<file path="config.mk">
export PLATFORM = ihp-sg13g2
export DESIGN_NAME = transmitter_datapath
export DESIGN_NICKNAME = d
export VERILOG_FILES = /design/src/rtl/transmitter_datapath.sv
export SDC_FILE = /design/constraint.sdc
export NUM_CORES = 1
export LEC_CHECK = 0
export ABC_AREA = 0
export BUFFER_PORTS_ARGS = -buffer_cell sg13g2_buf_4
export CORE_AREA = 25 25 88 91
export CTS_BUF_LIST = sg13g2_buf_8 sg13g2_buf_16
export CTS_CLUSTER_DIAMETER = 30
export DETAILED_ROUTE_END_ITERATION = 10
export DIE_AREA = 0 0 113 116
export HOLD_SLACK_MARGIN = 0.02
export PLACE_DENSITY = 0.66
export SYNTH_ARGS = -nofsm -noshare
export SYNTH_HDL_FRONTEND = slang
export SYNTH_SLANG_ARGS = --single-unit
</file>
<file path="constraint.sdc">
create_clock -name clk -period 1.3 [get_ports clk]
set_input_delay 0.325 -clock clk [delete_from_list [all_inputs] [get_ports clk]]
set_output_delay 0.325 -clock clk [all_outputs]
set_load 0.02 [all_outputs]
</file>
<file path="src/rtl/transmitter_datapath.sv">
// UART transmitter serial datapath: frames data_in as start+data+[parity]+stop
// and shifts it out LSB-first on tx, one bit per qualified count_pulse.
module transmitter_datapath #(
  parameter int DATA_BITS  = 8,
  parameter int PARITY_EN  = 0,
  parameter int PARITY_ODD = 0,
  parameter int STOP_BITS  = 1
) (
  input  logic                 clk,
  input  logic                 reset,
  input  logic [DATA_BITS-1:0] data_in,
  input  logic                 load_pulse,
  input  logic                 reset_pulse,
  input  logic                 shift,
  input  logic                 count_pulse,
  output logic                 tx,
  output logic                 count,
  output logic                 busy
);

  localparam int FRAME = 1 + DATA_BITS + PARITY_EN + STOP_BITS;
  localparam int CNT_W = $clog2(FRAME + 1);
  localparam logic [CNT_W-1:0] LAST_CNT = CNT_W'(FRAME);

  logic [FRAME-1:0] r_shreg;
  logic [CNT_W-1:0] r_bit_cnt;
  logic             r_tx;
  logic             r_count;
  logic             r_busy;

  logic [FRAME-1:0] w_frame;
  logic             w_parity;
  logic             w_advance;

  assign w_parity  = (PARITY_ODD != 0) ? ~^data_in : ^data_in;
  assign w_advance = shift & count_pulse & r_busy;

  // Stop bits fill the top of the frame; with parity off the slot above the
  // data simply stays a stop bit.
  always_comb begin
    w_frame                = '1;
    w_frame[0]             = 1'b0;
    w_frame[DATA_BITS:1]   = data_in;
    if (PARITY_EN != 0) begin
      w_frame[DATA_BITS+1] = w_parity;
    end
  end

  // NOTE: sequential state uses non-blocking assignments so every register
  // samples the pre-edge values of the others.
  always_ff @(posedge clk) begin
    r_count <= 1'b0;
    if (reset || reset_pulse) begin
      r_tx      <= 1'b1;
      r_busy    <= 1'b0;
      r_bit_cnt <= '0;
      r_shreg   <= '1;
    end else if (load_pulse) begin
      r_shreg   <= w_frame;
      r_bit_cnt <= '0;
      r_busy    <= 1'b1;
    end else if (w_advance) begin
      if (r_bit_cnt == LAST_CNT) begin
        // Last stop bit has been held a full baud period.
        r_tx      <= 1'b1;
        r_busy    <= 1'b0;
        r_bit_cnt <= '0;
        r_count   <= 1'b1;
      end else begin
        r_tx      <= r_shreg[0];
        r_shreg   <= {1'b1, r_shreg[FRAME-1:1]};
        r_bit_cnt <= r_bit_cnt + 1'b1;
      end
    end
  end

  assign tx    = r_tx;
  assign count = r_count;
  assign busy  = r_busy;

endmodule

</file>
==> impl_metrics.csv, run 1 <==
group,metric,value,unit
run_status,status,"finished clean",
logic_synthesis,synth_top_area_share,52.2,%
place,dpl.hpwl,2050,um
logic_synthesis,synthesis.area,1500,um2
power_and_ir_drop,peakVddDrop,4390,uV
floorplanning,initial_core_util,37.4,%
sta,drv_slew,0,
sta,fanout_violations,0,
sta,finClkSkew,0.00105,ns
clock_tree,cts_hold_buf,0,
critical_path,endpoint_kind,"flip-flop",
critical_path,cp_slowest_cell,"dfrbpq_1",
layout,multiInputGateArea,591,um2
clock_tree,clk-insertion-delay-late,0.14,ns
logic_synthesis,postSynthCellCount,89,
detailed_routing,drt_iter0_drc,41,
layout,fillers,246,
logic_synthesis,yosys_warnings,1,
floorplanning,die_h,116,um
layout,seqCellArea,784,um2
detailed_routing,avgRoutedWirePerCell,19.5,um
layout,area_growth_syn_to_layout,31.1,%
clock_tree,cts_tree,"done",
detailed_routing,dr_total_vias,670,
detailed_routing,routed_via_density,5.19,
clock_tree,cts_resized,0,
logic_synthesis,synth.ff_latch_count,16,
layout,drive_gt1_share,20.9,%
global_routing,antenna_found_initial,0,
clock_tree,postCtsSetupBuffers,0,
floorplanning,dieWidth,113,um
power_and_ir_drop,cellPowerDensity,565,nW/um2
power_and_ir_drop,p_leak,0.137,uW
clock_tree,clk_pin_slew_worst_paths,0.02,ns
sta,fin_setup_tns,0,ns
sta,period_needed,1.03,ns
critical_path,cp_top_family,"compound AO/OA/AOI/OAI gates",
sta,finalCritPeriodShare,79.6,%
critical_path,crit_buf_inv,2,
clock_tree,cts_buffer_depth,2,
critical_path,regToRegSetupSlack,0.27,ns
critical_path,cpPeakStageDelay,0.21,ns
critical_path,cp.arrival,1.02,ns
sta,worstMarginPinSlew,0.182,ns
logic_synthesis,synth_cell_types,24,
logic_synthesis,postSynthAreaPerCell,16.9,um2
detailed_routing,ant_nets,0,
logic_synthesis,netlist_top_cells_area,"dfrbpq_1, a221oi_1, nor2_1, nor3_1, a21oi_1",
detailed_routing,drcViolationCount,0,
sta,hold_violations,0,
critical_path,cp_max_fo,8,
sta,rsz0062_at_grt,"no",
place,place.port_buffers,16,
clock_tree,numClockSinks,16,
floorplanning,nWellTaps,0,
global_routing,grt_pass1_wl,4270,um
critical_path,start_kind,"flip-flop",
sta,finalSetupViolCount,0,
global_routing,first_global_vias,715,
job,drv_cap,0,
clock_tree,numCtsBuffers,5,
sta,max_freq,0.966,GHz
sta,max_slew_margin,92.7,%
logic_synthesis,yosysTopAreaCell,"dfrbpq_1",
detailed_routing,routed_wl,2520,um
global_routing,grt_max_degree,9,
global_routing,track_usage,3.07,%
layout,fin_nets,145,
floorplanning,core_area,4010,um2
global_routing,gr-total-overflow,0,
clock_tree,ctsRootBufferMaster,"buf_8",
critical_path,critPathKind,"reg2reg",
power_and_ir_drop,finalPower,1110,uW
floorplanning,placementRows,17,
worst_hold_path,hp-class,"reg2reg",
place,gp_congestion,0.497,
layout,n_antenna_cell,0,
clock_tree,htreeDepth,2,
floorplanning,dieArea,13100,um2
critical_path,crit_chain,"nor2b_2 > a21oi_2 > buf_8 > buf_2 > a221oi_1",
detailed_routing,firstDrtPassIters,4,
critical_path,cp.required,1.29,ns
floorplanning,ioPinCount,17,
logic_synthesis,synth_seq_area_share,52.2,%
## cells by family (layout without fill, tap and decap cells)
| family | after synthesis | after routing | synth area share, % |
|---|---|---|---|
| buffers and inverters | 13 | 38 | 7.86 |
| multiplexers | 1 | 1 | 1.21 |
| other | 1 | 16 | 0.484 |
| AO/OA/AOI/OAI | 19 | 19 | 14.5 |
| AND/OR/NAND/NOR | 38 | 38 | 22.7 |
| flip-flops | 16 | 16 | 52.2 |
| XOR/XNOR | 1 | 1 | 0.967 |
## layer usage
layer | track usage (%) | vias to the layer above | routed length [um]
Metal4 | 0 | 0 | 40
Metal3 | 5.12 | 10 | 1040
Metal5 | 0 | - | 0
Metal2 | 7.35 | 269 | 1440
Metal1 | - | 391 | -
## tightest hold or removal path, delay by kind of cell, from the launching register on
| family | cells | cell delay (ns) |
|---|---|---|
| flip-flops | 1 | 0.20 |
| AO/OA/AOI/OAI | 1 | 0.07 |
| AND/OR/NAND/NOR | 1 | 0.03 |
## layout by cell type, fill, tap and decap left out, types with 2 or more instances in the layout
cell      netlist  layout
dfrbpq_1       16      16
buf_1           1       6
buf_8           2       6
and2_1          2       2
nor2b_2         2       2
tiehi           1      16
inv_1           9       9
buf_4           1      16
nor2b_1         3       3
a221oi_1        7       7
nor3_1          8       8
nor2_1         12      12
nand2b_1        3       3
o21ai_1         4       4
a21oi_1         6       6
nand3_1         4       4
## flip-flops by register name, indices dropped and copies added, names as in the netlist
signal and count:
r_shreg 9, tx 1, r_bit_cnt 4, count 1, busy 1
## cells in the mapped netlist, drive strengths merged
cell type,count
buf,4
a221oi,7
tiehi,1
nand3,4
inv,9
and3,1
nor2,12
o21ai,4
a21oi,7
nand2,1
nand2b,4
nand3b,1
xor2,1
dfrbpq,16
nor2b,5
nor3,8
mux2,1
a22oi,1
and2,2
## layout make-up
cell class,instances,area share [%]
Clock buffer,5,6.00
Sequential cell,16,39.9
Timing Repair Buffer,24,15.7
Multi-Input combinational cell,59,30.1
Tie cell,16,5.90
Inverter,9,2.49
## stage by stage
step | area (um2) | util (%) | instances | hold slack, ns | worst slack [ns]
floorplan | 1610 | - | 104 | 0.303 | 0.267
global placement | 1850 | 46.1 | 124 | 0.321 | 0.210
detailed placement | 1850 | 46.1 | 124 | 0.329 | 0.170
CTS | 1970 | 49.0 | 129 | 0.339 | 0.256
global route | 1970 | 49.0 | 129 | 0.362 | 0.170
finish | 1970 | 49.0 | 129 | 0.334 | 0.265
## final timing paths
path                      from    endpoint  depth (start not counted)
setup / recovery  r_bit_cnt[1]  r_shreg[4]                          5
hold / removal            busy        busy                          2
setup reg to reg  r_bit_cnt[1]  r_shreg[4]                          5
hold reg to reg           busy        busy                          2
## report_power, final
part | switching (uW) | total, uW | internal [uW]
registers | 3.71 | 646 | 642
logic | 24.8 | 55.8 | 31.0
clock network | 128 | 410 | 282
(Power assumes the default switching activity.)
==> run 2: changes to the inputs <==
Settings changed: PLACE_DENSITY 0.66 to 0.69.
Clock period 1.3 ns to 0.9 ns, I/O delays scaled along.
==> impl_metrics.csv, run 2 (same netlist as run 1, synthesis figures left out) <==
group,metric,value,unit
sta,fanout_violations,0,
clock_tree,htreeDepth,2,
power_and_ir_drop,p_leak,0.130,uW
layout,top_register,"r_shreg",
sta,finalSetupViolCount,0,
sta,finalCritPeriodShare,95.6,%
clock_tree,cts_buffer_depth,2,
detailed_routing,routed_via_density,4.99,
sta,finClkSkew,0.00202,ns
sta,worstMarginPinSlew,0.150,ns
critical_path,critPathKind,"reg2reg",
floorplanning,ioPinCount,17,
global_routing,grt_max_degree,9,
detailed_routing,drcViolationCount,0,
sta,drv_slew,0,
critical_path,cpPeakStageDelay,0.19,ns
critical_path,cp_top_family,"simple AND/OR/NAND/NOR gates",
floorplanning,core_area,4010,um2
detailed_routing,routed_wl,2770,um
place,place_ws,-0.0891,ns
global_routing,gr-total-overflow,0,
critical_path,regToRegSetupSlack,0.04,ns
sta,max_slew_margin,94.0,%
floorplanning,dieArea,13100,um2
sta,max_freq,1.16,GHz
layout,reg_top3,"r_shreg: 9 flops, r_bit_cnt: 4 flops",
critical_path,rr_worst_depth,5,
worst_hold_path,hp-class,"in2reg",
critical_path,crit_chain,"buf_1 > and3_1 > nand3_1 > nand2b_1 > a21oi_1",
layout,fin_nets,155,
floorplanning,dieWidth,113,um
critical_path,cp_max_fo,4,
floorplanning,initial_core_util,37.4,%
power_and_ir_drop,peakVddDrop,10100,uV
worst_hold_path,hp-start,"data_in[1]",
clock_tree,ctsRootBufferMaster,"buf_8",
global_routing,track_usage,3.23,%
power_and_ir_drop,cellPowerDensity,781,nW/um2
global_routing,grt_pass1_wl,4470,um
clock_tree,cts_tree,"done",
detailed_routing,ant_nets,0,
clock_tree,numCtsBuffers,5,
clock_tree,clk-insertion-delay-late,0.14,ns
layout,largest_register_ff_count,9,
place,gp_congestion,0.498,
critical_path,r2r-start,"busy",
detailed_routing,avgRoutedWirePerCell,19.5,um
floorplanning,nWellTaps,0,
global_routing,antenna_found_initial,0,
worst_hold_path,min_path_cells,3,
critical_path,cp.arrival,0.88,ns
clock_tree,numClockSinks,16,
layout,n_antenna_cell,0,
run_status,status,"finished clean",
floorplanning,die_h,116,um
critical_path,cp.required,0.92,ns
layout,drive_gt1_share,25.4,%
sta,rsz0062_at_grt,"yes",
sta,hold_violations,0,
place,place.port_buffers,16,
sta,setup_slack,0.0395,ns
clock_tree,cts_hold_buf,0,
sta,holdWs,0.260,ns
job,drv_cap,0,
detailed_routing,drt_iter0_drc,64,
global_routing,first_global_vias,729,
layout,area_growth_syn_to_layout,41.0,%
layout,most-common-layout-cells,"tiehi, buf_4, dfrbpq_1",
detailed_routing,firstDrtPassIters,4,
critical_path,endpoint_kind,"flip-flop",
clock_tree,clk_pin_slew_worst_paths,0.02,ns
floorplanning,placementRows,17,
layout,final_core_util,52.8,%
place,dpl.hpwl,2200,um
worst_hold_path,min_to,"r_shreg[2]",
critical_path,cp_slowest_cell,"dfrbpq_2",
critical_path,start_kind,"flip-flop",
sta,period_needed,0.860,ns
critical_path,r2r-end,"r_bit_cnt[3]",
critical_path,crit_buf_inv,1,
detailed_routing,dr_total_vias,708,
==> run 2: cell count changes in the layout (fill, tap and decap cells not counted), sizes merged <==
cell	before	now
buf	29	39
inv	9	12
==> run 2: final cells by class <==
type | count | area [um2]
clock buffers | 5 | 118
clock inverters | 3 | 16.3
fillers | 239 | 1890
inverters | 9 | 49.0
multi-input cells | 59 | 631
flip-flops and latches | 16 | 786
tie cells | 16 | 116
repair buffers | 34 | 399
==> run 2: worst max-delay path by stage <==
stage	start	to	slack, ns	cells after the start
4_1_cts	busy	r_shreg[4]	0.008	5
2_1_floorplan	busy	r_shreg[0]	-0.03	4
3_3_place_gp	count_pulse	r_shreg[6]	-0.04	6
6_report	busy	r_bit_cnt[3]	0.04	5
3_5_place_dp	count_pulse	r_shreg[4]	-0.09	6
5_1_grt	busy	r_shreg[4]	-0.04	5
==> run 2: what timing repair did <==
action / 4_1_cts / 5_1_grt
gates resized for setup: 0 / 5
setup buffers: 0 / 4
setup endpoints to repair: 0 / 9
==> run 2: where the power goes <==
part / switching [uW] / internal [uW] / total, uW
combinational: 41.8 / 50.2 / 91.9
clock: 208 / 418 / 626
sequential: 5.86 / 928 / 933
==> run 2: worst reg2reg max path, delay by kind of cell (launching register included) <==
family | cells | stage delay, ns
AOI/OAI and AO/OA | 1 | 0.06
buffers and inverters | 1 | 0.08
and+or+nand+nor | 3 | 0.41
DFF | 1 | 0.19
==> run 2: stage by stage <==
step	instance area (um2)	cells	power, uW	TNS, ns
2_1_floorplan	1630	104	980	-0.0385
3_3_place_gp	1910	131	1020	-0.238
3_5_place_dp	1910	131	1020	-0.478
4_1_cts	2050	139	1660	0
5_1_grt	2120	142	1720	-0.265
6_report	2120	142	1650	0
==> run 2: metal layers <==
layer | wire length, um | up-vias | track usage (%)
Metal1 | - | 410 | -
Metal2 | 1600 | 296 | 8.09
Metal3 | 1160 | 2 | 5.10
Metal4 | 7 | 0 | 0
Metal5 | 0 | - | 0
==> run 3: changes to the inputs <==
Settings changed: CELL_PAD_IN_SITES_DETAIL_PLACEMENT set to 0, CELL_PAD_IN_SITES_GLOBAL_PLACEMENT set to 1, PLACE_DENSITY 0.69 to 0.79.
Clock period 0.9 ns to 0.8 ns, I/O delays scaled along.
==> impl_metrics.csv, run 3 (same netlist as run 1, synthesis figures left out) <==
group,metric,value,unit
run_status,status,"complete, but fails checks",
run_status,violations,"setup timing",
worst_hold_path,hp-class,"in2reg",
layout,design_area,2220,um2
place,place_area,1960,um2
critical_path,cp.arrival,0.85,ns
floorplanning,core_area,4010,um2
critical_path,crit_top_cell,"buf_8",
critical_path,crit_chain,"nand3_1 > a21oi_2 > buf_8 > buf_8 > nor3_2 > a221oi_1",
sta,max_freq,1.17,GHz
detailed_routing,routed_via_density,5.01,
critical_path,cp_top_family,"compound AO/OA/AOI/OAI gates",
clock_tree,cts_tree,"done",
clock_tree,numCtsBuffers,5,
clock_tree,ctsRootBufferMaster,"buf_8",
sta,fin_setup_tns,-0.391,ns
job,drv_cap,0,
layout,layout_commonest_cell,"buf_4",
place,dpl.hpwl,2200,um
global_routing,antenna_found_initial,0,
power_and_ir_drop,p_leak,0.124,uW
layout,area_growth_syn_to_layout,48.0,%
place,place.port_buffers,16,
layout,n_antenna_cell,0,
critical_path,cpPeakStageDelay,0.19,ns
sta,rsz0062_at_grt,"yes",
sta,finalSetupViolCount,10,
critical_path,endpoint_kind,"flip-flop",
global_routing,busiest_layer,"Metal2",
global_routing,grt_max_degree,8,
floorplanning,die_h,116,um
sta,drv_slew,0,
global_routing,metal4_usage,0,%
place,placed_cells,135,
critical_path,start_kind,"flip-flop",
detailed_routing,avgRoutedWirePerCell,19.4,um
global_routing,use_metal3,5.52,%
global_routing,grt_pass1_wl,4700,um
detailed_routing,ant_nets,0,
clock_tree,numClockSinks,16,
layout,largest_register_ff_count,9,
sta,finClkSkew,0.00219,ns
floorplanning,initial_core_util,37.4,%
layout,drive_gt1_share,30.3,%
detailed_routing,routed_wl,2810,um
sta,setup_slack,-0.0550,ns
sta,fanout_violations,0,
critical_path,critPathKind,"reg2reg",
layout,fillers,243,
layout,most-common-layout-cells,"buf_4, tiehi, dfrbpq_1",
floorplanning,nWellTaps,0,
floorplanning,dieArea,13100,um2
critical_path,cp_slowest_cell,"dfrbpq_2",
layout,top_register,"r_shreg",
layout,reg_top3,"r_shreg: 9 flops, r_bit_cnt: 4 flops",
floorplanning,dieWidth,113,um
critical_path,cp_max_fo,7,
global_routing,first_global_vias,762,
clock_tree,clk_pin_slew_worst_paths,0.02,ns
detailed_routing,dr_total_vias,726,
sta,period_needed,0.855,ns
layout,multiInputGateArea,637,um2
sta,hold_violations,0,
global_routing,gr-total-overflow,0,
sta,max_slew_margin,93.8,%
clock_tree,clk-insertion-delay-late,0.14,ns
clock_tree,htreeDepth,2,
critical_path,crit_buf_inv,2,
sta,finalCritPeriodShare,107,%
place,gp_congestion,0.499,
critical_path,cp.required,0.79,ns
detailed_routing,drt_iter0_drc,7,
floorplanning,ioPinCount,17,
layout,fin_nets,158,
power_and_ir_drop,cellPowerDensity,841,nW/um2
floorplanning,placementRows,17,
power_and_ir_drop,peakVddDrop,6750,uV
global_routing,track_usage,3.31,%
layout,seqCellArea,787,um2
detailed_routing,firstDrtPassIters,3,
power_and_ir_drop,finalPower,1870,uW
detailed_routing,drcViolationCount,0,
layout,instances_no_fill,145,
clock_tree,cts_buffer_depth,2,
global_routing,grt_util_metal2,7.95,%
sta,worstMarginPinSlew,0.156,ns
run 3: layout make-up:
class | count | area share [%]
clock buffers | 5 | 5.31
inverters | 9 | 2.21
flip-flops and latches | 16 | 35.5
tie cells | 16 | 5.23
multi-input cells | 59 | 28.7
clock inverters | 3 | 0.735
repair buffers | 37 | 22.4
run 3: path summary, 6_finish.rpt:
| check | start | to | slack (ns) | depth (start not counted) |
|---|---|---|---|---|
| min reg2reg | r_shreg[7] | r_shreg[6] | 0.34 | 2 |
| max | busy | r_shreg[5] | -0.06 | 6 |
| max reg2reg | busy | r_shreg[5] | -0.06 | 6 |
| min | data_in[1] | r_shreg[2] | 0.24 | 3 |
run 3: per-stage QoR:
step / setup slack (ns) / util [%] / hold slack, ns
5_1_grt: -0.114 / 55.4 / 0.239
6_report: -0.0550 / 55.4 / 0.239
3_5_place_dp: -0.126 / 49.0 / 0.331
3_3_place_gp: -0.112 / 49.0 / 0.331
4_1_cts: -0.0476 / 53.1 / 0.235
2_1_floorplan: -0.130 / - / 0.281
run 3: timing repair:
action	CTS	global route
resized for setup	6	6
hold buffers	0	0
setup buffers	0	2
pin swaps	2	6
endpoints found under the setup margin	11	16
run 3: worst register-to-register path, stage by stage, from the launching register on:
cell      delay (ns)
dfrbpq_2        0.19
nand3_1         0.11
a21oi_2         0.12
buf_8           0.11
buf_8           0.08
nor3_2          0.03
a221oi_1        0.08
run 3: per-layer routing:
layer | up-vias | part of all wire [%] | routed length [um]
Metal5 | - | 0 | 0
Metal2 | 309 | 56 | 1580
Metal3 | 0 | 44 | 1230
Metal4 | 0 | 0 | 0
Metal1 | 417 | - | -
run 3: power by group:
part	switching [uW]	internal (uW)
registers	6.28	1040
logic	47.2	64.7
clock network	234	470
total	288	1580
